--- src/rtl/add_sub_serial.sv ---
// add_sub_serial: chunked signed add/subtract with overflow/carry flags, optional accumulate.
// Latency N = LEN/CHUNK cycles from accepted i_start to o_done; one operation in flight.
// No queuing: i_start is ignored while busy. `define ADD_SUB_SAT_EN to clamp o_sum on overflow.
module add_sub_serial #(
  parameter int LEN   = 16,
  parameter int CHUNK = 4
) (
  input  logic           i_clk,
  input  logic           i_rst_n,
  input  logic           i_start,
  input  logic           i_sub,
  input  logic           i_acc,
  input  logic [LEN-1:0] i_a,
  input  logic [LEN-1:0] i_b,
  output logic           o_busy,
  output logic           o_done,
  output logic [LEN-1:0] o_sum,
  output logic           o_overflow,
  output logic           o_carry
);

  localparam int N  = LEN / CHUNK;
  localparam int CW = (N > 1) ? $clog2(N) : 1;

  localparam logic [0:0] S_IDLE = 1'b0;
  localparam logic [0:0] S_RUN  = 1'b1;

  logic [0:0]     state_q, state_d;
  logic [CW-1:0]  cnt_q, cnt_d;
  logic [LEN-1:0] opa_q, opa_d;
  logic [LEN-1:0] opb_q, opb_d;
  logic [LEN-1:0] res_q, res_d;
  logic           cin_q, cin_d;
  logic           a_msb_q, a_msb_d;
  logic           b_msb_q, b_msb_d;
  logic [LEN-1:0] sum_q, sum_d;
  logic           ovf_q, ovf_d;
  logic           carry_q, carry_d;
  logic           done_q, done_d;

  logic [LEN-1:0] opa_sel;
  logic [LEN-1:0] opb_sel;
  logic [CHUNK:0] chunk_sum;
  logic [LEN-1:0] res_next;
  logic [LEN-1:0] final_sum;
  logic           last;
  logic           ovf_now;

  // Operand A/B as they will be latched on an accepted start (B inverted for subtract).
  assign opa_sel = i_acc ? sum_q : i_a;
  assign opb_sel = i_sub ? ~i_b : i_b;

  // Operands shift right each cycle, so the active chunk is always the low CHUNK bits.
  assign chunk_sum = {1'b0, opa_q[CHUNK-1:0]} + {1'b0, opb_q[CHUNK-1:0]}
                   + {{CHUNK{1'b0}}, cin_q};

  // Result bits enter at the top; after N chunks the full word is aligned.
  assign res_next = (LEN'(chunk_sum[CHUNK-1:0]) << (LEN - CHUNK)) | (res_q >> CHUNK);

  assign last    = (cnt_q == CW'(N - 1));
  assign ovf_now = (a_msb_q == b_msb_q) && (res_next[LEN-1] != a_msb_q);

`ifdef ADD_SUB_SAT_EN
  // Clamp toward the sign of operand A (the true result's sign when overflow occurs).
  assign final_sum = !ovf_now ? res_next :
                     (a_msb_q ? {1'b1, {(LEN-1){1'b0}}} : {1'b0, {(LEN-1){1'b1}}});
`else
  assign final_sum = res_next;
`endif

  // Next-state: accept a start in IDLE, process one chunk per RUN cycle, publish on the last.
  always_comb begin
    state_d = state_q;
    cnt_d   = cnt_q;
    opa_d   = opa_q;
    opb_d   = opb_q;
    res_d   = res_q;
    cin_d   = cin_q;
    a_msb_d = a_msb_q;
    b_msb_d = b_msb_q;
    sum_d   = sum_q;
    ovf_d   = ovf_q;
    carry_d = carry_q;
    done_d  = 1'b0;
    case (state_q)
      S_IDLE: begin
        if (i_start) begin
          state_d = S_RUN;
          cnt_d   = '0;
          opa_d   = opa_sel;
          opb_d   = opb_sel;
          res_d   = '0;
          cin_d   = i_sub;
          a_msb_d = opa_sel[LEN-1];
          b_msb_d = opb_sel[LEN-1];
        end
      end
      S_RUN: begin
        opa_d = opa_q >> CHUNK;
        opb_d = opb_q >> CHUNK;
        res_d = res_next;
        cin_d = chunk_sum[CHUNK];
        cnt_d = cnt_q + CW'(1);
        if (last) begin
          state_d = S_IDLE;
          cnt_d   = '0;
          sum_d   = final_sum;
          carry_d = chunk_sum[CHUNK];
          ovf_d   = ovf_now;
          done_d  = 1'b1;
        end
      end
      default: state_d = S_IDLE;
    endcase
  end

  // State and datapath registers; reset aborts any operation in flight.
  always_ff @(posedge i_clk or negedge i_rst_n) begin
    if (!i_rst_n) begin
      state_q <= S_IDLE;
      cnt_q   <= '0;
      opa_q   <= '0;
      opb_q   <= '0;
      res_q   <= '0;
      cin_q   <= 1'b0;
      a_msb_q <= 1'b0;
      b_msb_q <= 1'b0;
      sum_q   <= '0;
      ovf_q   <= 1'b0;
      carry_q <= 1'b0;
      done_q  <= 1'b0;
    end else begin
      state_q <= state_d;
      cnt_q   <= cnt_d;
      opa_q   <= opa_d;
      opb_q   <= opb_d;
      res_q   <= res_d;
      cin_q   <= cin_d;
      a_msb_q <= a_msb_d;
      b_msb_q <= b_msb_d;
      sum_q   <= sum_d;
      ovf_q   <= ovf_d;
      carry_q <= carry_d;
      done_q  <= done_d;
    end
  end

  assign o_busy     = (state_q == S_RUN);
  assign o_done     = done_q;
  assign o_sum      = sum_q;
  assign o_overflow = ovf_q;
  assign o_carry    = carry_q;

endmodule

--- config.mk ---
export PLATFORM = ihp-sg13g2
export DESIGN_NAME = add_sub_serial
export DESIGN_NICKNAME = d
export VERILOG_FILES = /design/src/rtl/add_sub_serial.sv
export SDC_FILE = /design/constraint.sdc
export NUM_CORES = 1
export LEC_CHECK = 0
export ABC_AREA = 1
export BUFFER_PORTS_ARGS = -buffer_cell sg13g2_buf_4
export CAP_MARGIN = 0
export CORE_MARGIN = 25
export CORE_UTILIZATION = 60
export DETAILED_ROUTE_END_ITERATION = 10
export GPL_TIMING_DRIVEN = 0
export PLACE_DENSITY = 0.87
export SYNTH_ARGS = -nofsm -noshare
export SYNTH_HDL_FRONTEND = slang
export SYNTH_SLANG_ARGS = --single-unit
--- constraint.sdc ---
create_clock -name i_clk -period 1.8 [get_ports i_clk]
set_clock_uncertainty 0.05 [all_clocks]
set_input_delay 0.09 -clock i_clk [delete_from_list [all_inputs] [get_ports i_clk]]
set_output_delay 0.09 -clock i_clk [all_outputs]
set_load 0.05 [all_outputs]
==> results of run 1 <==
==> logic make-up (layout without fill, tap and decap cells) <==
logic type | after synthesis | count (layout) | share of synthesized area (%)
AOI/OAI and AO/OA | 93 | 93 | 14.78
xor gates and xnor gates | 21 | 21 | 5.208
buffers and inverters | 50 | 196 | 6.820
DFF | 69 | 69 | 57.75
muxes | 1 | 1 | 0.3100
and+or+nand+nor | 113 | 113 | 15.13
==> cell type report <==
cell class / count / share of cell area (%)
multi-input combinational: 228 / 26.40
clock inverter: 11 / 0.7621
inverter: 30 / 2.194
timing repair buffer: 118 / 19.75
buffer: 20 / 2.887
clock buffer: 17 / 4.988
sequential: 69 / 43.03
==> worst max-delay path: cells and delay by family (launching register included) <==
family / cells / cell delay, ns
AO/OA/AOI/OAI: 1 / 0.07
buffers and inverters: 8 / 1.16
flip-flops: 1 / 0.20
AND/OR/NAND/NOR: 1 / 0.06
==> path summary, 6_finish.rpt <==
check,start,end,slack [ns],depth (start not counted)
min in group asynchronous,i_rst_n,opa_q[8]$_DFFE_PN0P_,0.04,2
worst max register to register,o_busy$_DFF_PN0_,opb_q[0]$_DFFE_PN0P_,0.14,10
worst min-delay path,i_start,opb_q[1]$_DFFE_PN0P_,0.01,4
worst max-delay path,o_busy$_DFF_PN0_,opb_q[0]$_DFFE_PN0P_,0.14,10
worst min register to register,res_q[14]$_DFFE_PN0P_,res_q[14]$_DFFE_PN0P_,0.24,2
max in group asynchronous,i_rst_n,a_msb_q$_DFFE_PN0P_,1.06,4
==> layer usage <==
layer	vias to the layer above	routed length [µm]	GRT usage, %
Metal1	1490	-	-
Metal2	1425	7461	24.99
Metal3	165	5520	12.88
Metal4	2	1120	0.4822
Metal5	-	30	0
==> cells in the mapped netlist <==
cell	count
nand2_1	78
nand2b_1	4
o21ai_1	68
a22oi_1	12
xor2_1	3
a21oi_1	13
inv_2	2
nand2_2	1
nor3_2	1
nor2_1	6
nor2b_1	1
buf_8	3
mux2_1	1
inv_4	1
xnor2_1	18
nand3_1	20
inv_1	27
dfrbpq_1	69
nor2_2	2
buf_1	11
buf_4	4
buf_2	2
==> power by group <==
group | total (mW) | switching [mW] | internal [mW]
Combinational | 1.75 | 1.06 | 0.683
Sequential | 3.12 | 0.234 | 2.89
Clock | 1.11 | 0.420 | 0.687
Total | 5.98 | 1.72 | 4.26
==> sequential cells by signal (all words and copies together) (netlist names) <==
name	flops
res_q	12
opa_q	16
o_carry	1
cnt_q	2
cin_q	1
o_done	1
o_busy	1
opb_q	16
a_msb_q	1
b_msb_q	1
o_overflow	1
o_sum	16
==> what timing repair did <==
item	4_1_cts	5_1_grt
setup endpoints to repair	0	6
hold buffers	33	0
resized for setup	0	2
setup buffers	0	0
hold endpoints to repair	33	0
==> through the flow <==
step	setup WS, ns	hold slack (ns)	total power [mW]
after global placement	0.6282	0.2267	4.619
after global routing	0.03617	0.01524	6.242
after detailed placement	0.07945	0.2257	4.761
after floorplan	0.6379	0.1370	4.125
after CTS	0.04358	0.003157	5.949
final	0.1381	0.01344	5.978
==> qor.yml, run 1 <==
floorplanning:
  tap_cells: 0
  initial_core_util_pct: 63.25
  placement_rows: 25
  die_h_um: 148.8
  die_x_um: 148.8
  io_pins: 57
  core_um2: 9253
  die-area_um2: 22130
placed_design:
  dpl.hpwl_um: 10080
  placedInstanceArea_um2: 6862
  dp_cells: 432
  gp_congestion: 0.5138
  port_buffers: 54
yosys:
  synth.net_count: 384
  ys_ff_latch: 69
  netlist_top_cells_area: "dfrbpq_1, o21ai_1, nand2_1, xnor2_1, nand3_1"
  netlist_instances: 347
  yosysTopAreaCell: "dfrbpq_1"
  ys_types: 22
  netlist_area_um2: 5853
  ys.warnings.count: 1
  synth_area_per_cell_um2: 16.87
  synth.top_cell.area_share_pct: 57.75
  ys_seq_area_share_pct: 57.75
critical_path:
  crit_required_ns: 1.96
  end_kind: "flop"
  crit_chain: "buf_8 > inv_4 > buf_4 > buf_2 > nand2_1 > buf_4 > buf_1 > buf_4 > o21ai_1 > dlygate4sd3_1"
  crit_top_cell: "buf_4"
  crit_arrival_ns: 1.82
  cpPeakStageDelay_ns: 0.39
  startpoint_type: "flop"
  cp_slowest_cell: "dlygate4sd3_1"
  crit_fanout: 8
  path_class: "reg -> reg"
sta:
  fmaxAchievable_ghz: 0.6017
  finalCritPeriodShare_pct: 92.33
  hold_viol: 0
  setup_tns_ns: 0
  setup_viol: 0
  period_minus_slack_ns: 1.662
  drv_slew: 0
  worst_slew_pin_slew_ns: 0.2942
  drv_fanout: 1
  slew_headroom_pct: 88.27
  rsz0062_at_grt: "false"
flow_run:
  maxCapViolCount: 0
cts:
  root_buffer: "buf_4"
  cts.htree.levels: 4
  clk_latency_ns: 0.33
  clk_pin_slew_worst_paths_ns: 0.03
  cts-buffers-inserted: 17
  cts_tree: "built"
  clock_sinks: 69
  clk_path_buf_depth: 2
final_layout:
  register_area_um2: 3380
  num-nets-final: 521
  mostFrequentLayoutCells: "nand2_1, dfrbpq_1, o21ai_1"
  diodes: 0
  fillers: 300
  drive_above_1_share_pct: 18.05
  final_cell_count_no_fill: 493
  final_area_um2: 7856
  final_common_cell: "nand2_1"
  final_core_util_pct: 84.90
  multiInputGateArea_um2: 2074
  area_growth_pct: 34.22
route:
  first_pass_iters: 4
  drtIter0Drc: 372
  wirelength_um: 14130
  wl_per_cell_um: 28.67
  drc_errors: 0
  vias: 3082
  vias_per_cell: 6.252
  postRouteAntennaNets: 0
global_route:
  overflow: 0
  grt_pass1_wl_um: 22050
  grt_pass1_vias: 3106
  antenna_found_initial: 0
  grt_use_total_pct: 9.214
  grt_max_degree: 17
pwr:
  ir_drop_mv: 9.726
  power_density_nw_per_um2: 761.0
  leakagePower_nw: 163.0
status:
  status: "finished, violations left"
  violations: "fanout limit"
worst_hold_path:
  hold_path.class: "in -> reg"
(Power assumes the default switching activity.)
==> run 2: changes to the inputs <==
Settings changed: ABC_AREA 1 to unset, CORE_UTILIZATION 60 to 37, PLACE_DENSITY 0.87 to unset.
==> run 2 against run 1 <==
- the flow still finishes with violations (fanout limit)
- flip-flop and latch count unchanged
- fmax rose by 10%
- clock power hardly changed
- die area rose by 45%
- critical endpoint is now o_sum[11]$_DFFE_PN0P_
- largest power group unchanged
- highest routed layer is now Metal4
==> qor.yml, run 2 <==
route:
  first_pass_iters: 4  # unchanged
  drc_errors: 0  # unchanged
  vias_per_cell: 5.958  # -4.7%
  vias: 2949  # -4.3%
  postRouteAntennaNets: 0  # unchanged
  drtIter0Drc: 183  # -51%
  wl_per_cell_um: 27.76  # -3.2%
  wirelength_um: 13740  # -2.8%
global_route:
  antenna_found_initial: 0  # unchanged
  overflow: 0  # unchanged
  grt_pass1_vias: 3099  # -0.23%
  grt_use_total_pct: 6.021  # -3.2 points
  grt_max_degree: 17  # unchanged
  grt_pass1_wl_um: 21100  # -4.3%
critical_path:
  startpoint_type: "flop"
  crit_arrival_ns: 1.68  # -0.14 ns
  path_class: "reg -> reg"
  crit_required_ns: 1.97  # about the same
  crit_fanout: 8  # unchanged
  end_kind: "flop"
yosys:
  ys.warnings.count: 1  # unchanged
  netlist_area_um2: 6191  # +5.8%
  synth.top_cell.area_share_pct: 54.60  # -3.2 points
  synth_ff_type: "dfrbpq_1"
  ys_ff_latch: 69  # unchanged
  netlist_instances: 364  # +4.9%
  synth_area_per_cell_um2: 17.01  # +0.83%
  ys_types: 27  # +23%
  synth.net_count: 401  # +4.4%
  yosysTopAreaCell: "dfrbpq_1"
  yosys-top-cells-count: "dfrbpq_1, o21ai_1, nand2_1, nor2_1, buf_1"
  netlist_top_cells_area: "dfrbpq_1, o21ai_1, nand2_1, mux2_1, xnor2_1"
  synth_most_common_cell: "dfrbpq_1"
  ys_seq_area_share_pct: 54.60  # -3.2 points
cts:
  cts_tree: "built"
  clock_sinks: 69  # unchanged
  cts-buffers-inserted: 17  # unchanged
  root_buffer: "buf_4"
  clk_latency_ns: 0.33  # about the same
  cts.htree.levels: 4  # unchanged
  clk_path_buf_depth: 2  # unchanged
  clk_pin_slew_worst_paths_ns: 0.03  # about the same
  cts-resized-gates: 0  # unchanged
floorplanning:
  initial_core_util_pct: 38.58  # -25 points
  die-area_um2: 32170  # +45%
  die_x_um: 179.4  # +21%
  die_h_um: 179.4  # +21%
  tap_cells: 0  # unchanged
  placement_rows: 33  # +32%
  core_um2: 16050  # +73%
  io_pins: 57  # unchanged
sta:
  finalCritPeriodShare_pct: 83.97  # -8.4 points
  rsz0062_at_grt: "false"
  period_minus_slack_ns: 1.511  # -0.1504 ns
  fmaxAchievable_ghz: 0.6616  # +10%
  slew_headroom_pct: 87.48  # -0.78 points
  drv_fanout: 1  # unchanged
  setup_viol: 0  # unchanged
  worst_slew_pin_slew_ns: 0.3139  # +0.01966 ns
  setup_ws_ns: 0.2885  # +0.1504 ns
  hold_viol: 0  # unchanged
  drv_slew: 0  # unchanged
  setup_tns_ns: 0  # unchanged
flow_run:
  maxCapViolCount: 0  # unchanged
final_layout:
  register_area_um2: 3380  # unchanged
  diodes: 0  # unchanged
  mostFrequentLayoutCells: "dfrbpq_1, buf_1, buf_4, o21ai_1, nand2_1"
  multiInputGateArea_um2: 2566  # +24%
  num-nets-final: 523  # +0.38%
  drive_above_1_share_pct: 15.15  # -2.9 points
  fillers: 922  # +210%
  final_area_um2: 7920  # +0.81%
  final_cell_count_no_fill: 495  # +0.41%
  final_common_cell: "dfrbpq_1"
  area_growth_pct: 27.93
pwr:
  ir_drop_mv: 12.37  # +27%
  power_density_nw_per_um2: 755.2  # -0.76%
  leakagePower_nw: 559.6  # +240%
worst_hold_path:
  hold_path.class: "in -> reg"
status:
  status: "finished, violations left"
  violations: "fanout limit"
placed_design:
  gp_congestion: 0.4929  # -4.1%
  port_buffers: 53  # -1.9%
  dpl.hpwl_um: 10770  # +6.8%
  dp_cells: 451  # +4.4%
  placedInstanceArea_um2: 7207  # +5.0%
  place_ws_ns: 0.2963  # +0.2169 ns
==> run 2: changes by cell type after synthesis, sizes merged, moves of 3 or more <==
| cell | delta |
|---|---|
| nor2 | +28 |
| nand2 | -25 |
| inv | -21 |
| mux2 | +18 |
| o21ai | -13 |
| nand2b | +8 |
| a22oi | -7 |
| nor3 | +6 |
| a21oi | +5 |
| buf | +4 |
| xor2 | +3 |
==> run 2: timing repair <==
action | in CTS | in global routing
hold endpoints to repair | 16 | 0
hold buffers | 16 | 0
setup buffers | 0 | 0
==> run 2: worst max-delay path: stages (launching register included) <==
cell and delay, ns:
dfrbpq_1 0.18, buf_1 0.13, nand3_1 0.07, buf_4 0.10, buf_1 0.27, buf_1 0.17
buf_1 0.22, mux2_1 0.21
==> run 2: per-layer routing <==
metal / part of all wire [%] / vias to the layer above / track usage, % / wire length, µm
Metal1: - / 1544 / - / -
Metal2: 53 / 1354 / 15.51 / 7336
Metal3: 44 / 51 / 9.274 / 6040
Metal4: 2.6 / 0 / 0 / 364
Metal5: 0 / - / 0 / 0
==> run 2: layout make-up <==
cell class | instances | share of cell area (%)
flip-flops and latches | 69 | 42.68
multi-input cells | 262 | 32.39
repair buffers | 103 | 16.13
clock buffers | 17 | 4.948
plain buffers | 24 | 2.314
inverters | 9 | 0.7789
clock inverters | 11 | 0.7560
==> run 2: final timing paths <==
path	slack, ns	start	depth (start not counted)	endpoint
worst max-delay path	0.29	o_busy$_DFF_PN0_	7	o_sum[11]$_DFFE_PN0P_
worst min-delay path	0.01	i_b[3]	5	opb_q[3]$_DFFE_PN0P_
worst max register to register	0.29	o_busy$_DFF_PN0_	7	o_sum[11]$_DFFE_PN0P_
worst min register to register	0.24	opb_q[11]$_DFFE_PN0P_	2	opb_q[7]$_DFFE_PN0P_
max in group asynchronous	1.15	i_rst_n	4	opa_q[11]$_DFFE_PN0P_
min in group asynchronous	0.09	i_rst_n	2	res_q[14]$_DFFE_PN0P_
==> run 2: report_power, final <==
part / switching, mW / internal [mW]
Combinational: 0.968 / 0.707
Clock: 0.436 / 0.687
Sequential: 0.291 / 2.89
Total: 1.69 / 4.29
==> run 2: cell families after synthesis <==
group | synth area share, %
muxes | 5.569
AOI/OAI and AO/OA | 11.87
buffers and inverters | 3.957
and+or+nand+nor | 18.14
xor gates and xnor gates | 5.862
DFF | 54.60
==> run 2: through the flow <==
step / hold slack, ns / util, % / power [mW]
floorplan: 0.1370 / - / 4.202
global placement: 0.2246 / 43.37 / 4.761
detailed placement: 0.2278 / 44.91 / 4.862
CTS: 0.008601 / 49.36 / 6.012
global route: 0.001924 / 49.36 / 6.272
finish: 0.01427 / 49.36 / 5.981
==> run 3: changes to the inputs <==
Clock period 1.8 ns to 1.35 ns, I/O delays scaled along.
==> run 3 against run 2 <==
- non-clock buffer count up 11
- critical endpoint is now o_overflow$_DFFE_PN0P_
- power increased by 34%
- final area up 2.2%
- hold slack got worse by 0.0038 ns
- worst setup slack got worse by 0.21 ns
- cell count grew 2.2%
- clock-buffer cell count is the same
- the flow still finishes with violations (fanout limit)
- first-iteration DRC count shrank 6.0%
- via count about the same
- sequential share of layout area fell by 0.87 points
==> qor.yml, run 3 (synthesis results as in run 2) <==
status:
  status: "finished, violations left"
  violations: "fanout limit"
cts:
  cts-buffers-inserted: 17  # unchanged
  clk_latency_ns: 0.34  # about the same
  clk_pin_slew_worst_paths_ns: 0.03  # about the same
  clk_path_buf_depth: 2  # unchanged
  clock_sinks: 69  # unchanged
  cts_tree: "built"
  cts.htree.levels: 4  # unchanged
  root_buffer: "buf_4"
floorplanning:
  initial_core_util_pct: 38.58  # unchanged
  die-area_um2: 32170  # unchanged
  die_x_um: 179.4  # unchanged
  tap_cells: 0  # unchanged
  io_pins: 57  # unchanged
  placement_rows: 33  # unchanged
  core_um2: 16050  # unchanged
  die_h_um: 179.4  # unchanged
critical_path:
  rrSetupSlack_ns: 0.08  # -0.21 ns
  path_class: "reg -> reg"
  crit_required_ns: 1.52  # -0.45 ns
  crit_end: "o_overflow$_DFFE_PN0P_"
  reg2reg_from: "opa_q[0]$_DFFE_PN0P_"
  worst_r2r_endpoint: "o_overflow$_DFFE_PN0P_"
  crit_start: "opa_q[0]$_DFFE_PN0P_"
  startpoint_type: "flop"
  reg2reg_depth: 6  # -1
  crit_fanout: 5  # -3
  crit_arrival_ns: 1.45  # -0.23 ns
  end_kind: "flop"
global_route:
  grt_pass1_vias: 3126  # +0.87%
  overflow: 0  # unchanged
  grt_max_degree: 17  # unchanged
  grt_pass1_wl_um: 21280  # +0.89%
  antenna_found_initial: 0  # unchanged
  grt_use_total_pct: 6.071  # +0.050 points
sta:
  worst_slew_pin_slew_ns: 0.2744  # -0.03947 ns
  setup_tns_ns: 0  # unchanged
  hold_viol: 0  # unchanged
  slew_headroom_pct: 89.06  # +1.6 points
  rsz0062_at_grt: "false"
  drv_fanout: 1  # unchanged
  setup_ws_ns: 0.07642  # -0.2121 ns
  finalCritPeriodShare_pct: 94.34  # +10 points
  drv_slew: 0  # unchanged
  setup_viol: 0  # unchanged
  fmaxAchievable_ghz: 0.7852  # +19%
  period_minus_slack_ns: 1.274  # -0.2379 ns
final_layout:
  num-nets-final: 534  # +2.1%
  drive_above_1_share_pct: 16.01  # +0.86 points
  final_core_util_pct: 50.44  # +1.1 points
  final_common_cell: "dfrbpq_1"
  diodes: 0  # unchanged
  area_growth_pct: 30.74
  mostFrequentLayoutCells: "dfrbpq_1, buf_4, buf_1, o21ai_1, nand2_1"
pwr:
  power_density_nw_per_um2: 993.5  # +32%
  leakagePower_nw: 554.6  # -0.88%
  ir_drop_mv: 16.60  # +34%
placed_design:
  port_buffers: 53  # unchanged
  dpl.hpwl_um: 10770  # unchanged
  place_ws_ns: -0.1537  # -0.4500 ns
  gp_congestion: 0.4929  # unchanged
route:
  vias: 2948  # -0.034%
  first_pass_iters: 4  # unchanged
  drc_errors: 0  # unchanged
  wl_per_cell_um: 27.35  # -1.5%
  postRouteAntennaNets: 0  # unchanged
  vias_per_cell: 5.826  # -2.2%
  drtIter0Drc: 172  # -6.0%
  wirelength_um: 13840  # +0.72%
flow_run:
  maxCapViolCount: 0  # unchanged
worst_hold_path:
  hold_path.class: "in -> reg"
## run 3: cell types whose count changed in the layout (fill, tap and decap cells not counted)
cell | previous run | this run
dfrbpq_2 | 0 | 2
dlygate4sd3_1 | 16 | 24
buf_2 | 1 | 3
dfrbpq_1 | 69 | 67
buf_4 | 55 | 57
buf_1 | 56 | 55
## run 3: layout make-up
cell class	instances	area, µm²
buffer	24	183.3
clock buffer	17	391.9
clock inverter	11	59.88
fill	902	7953
multi-input combinational	262	2566
timing repair buffer	114	1448
inverter	9	61.69
sequential	69	3384
## run 3: metal layers
metal | GRT usage, % | up-vias | wire, µm
Metal2 | 15.66 | 1338 | 7482
Metal3 | 9.340 | 44 | 6064
Metal4 | 0 | 0 | 291
Metal1 | - | 1566 | -
Metal5 | 0 | - | 0
## run 3: worst min path at each step
stage / endpoint / start / slack, ns / cells after the start
6_report: opa_q[8]$_DFFE_PN0P_ / i_a[8] / 0.01 / 5
3_5_place_dp: opb_q[8]$_DFFE_PN0P_ / opb_q[12]$_DFFE_PN0P_ / 0.23 / 2
4_1_cts: a_msb_q$_DFFE_PN0P_ / i_acc / 0.002 / 4
5_1_grt: a_msb_q$_DFFE_PN0P_ / i_acc / 0.003 / 4
2_1_floorplan: a_msb_q$_DFFE_PN0P_ / i_rst_n / 0.11 / 0
3_3_place_gp: opb_q[11]$_DFFE_PN0P_ / opb_q[15]$_DFFE_PN0P_ / 0.22 / 2
## run 3: repair_timing
action | in CTS | in global routing
setup buffers | 0 | 3
hold endpoints to repair | 24 | 0
setup endpoints to repair | 12 | 14
pin swaps | 0 | 3
hold buffers | 24 | 0
resized for setup | 3 | 5
## run 3: worst max-delay path: stages, from the launching register on
cell	delay [ns]
dfrbpq_1	0.23
a21oi_2	0.09
nor3_2	0.18
o21ai_1	0.10
or4_1	0.30
mux2_1	0.17
o21ai_1	0.04
## run 3: where the power goes
group          switching, mW  total, mW  internal (mW)
combinational           1.30       2.29          0.990
clock                  0.586       1.50          0.917
sequential             0.386       4.25           3.86
## run 3: through the flow
stage                     cells  hold WS [ns]  cell area, µm²  power (mW)
after floorplan             364        0.1145            6191       5.603
after global placement      417        0.2246            6960       6.348
after detailed placement    451        0.2278            7207       6.483
after CTS                   503      0.001527            8056       8.036
after global routing        506      0.003052            8094       8.428
final                       506       0.01052            8094       8.041
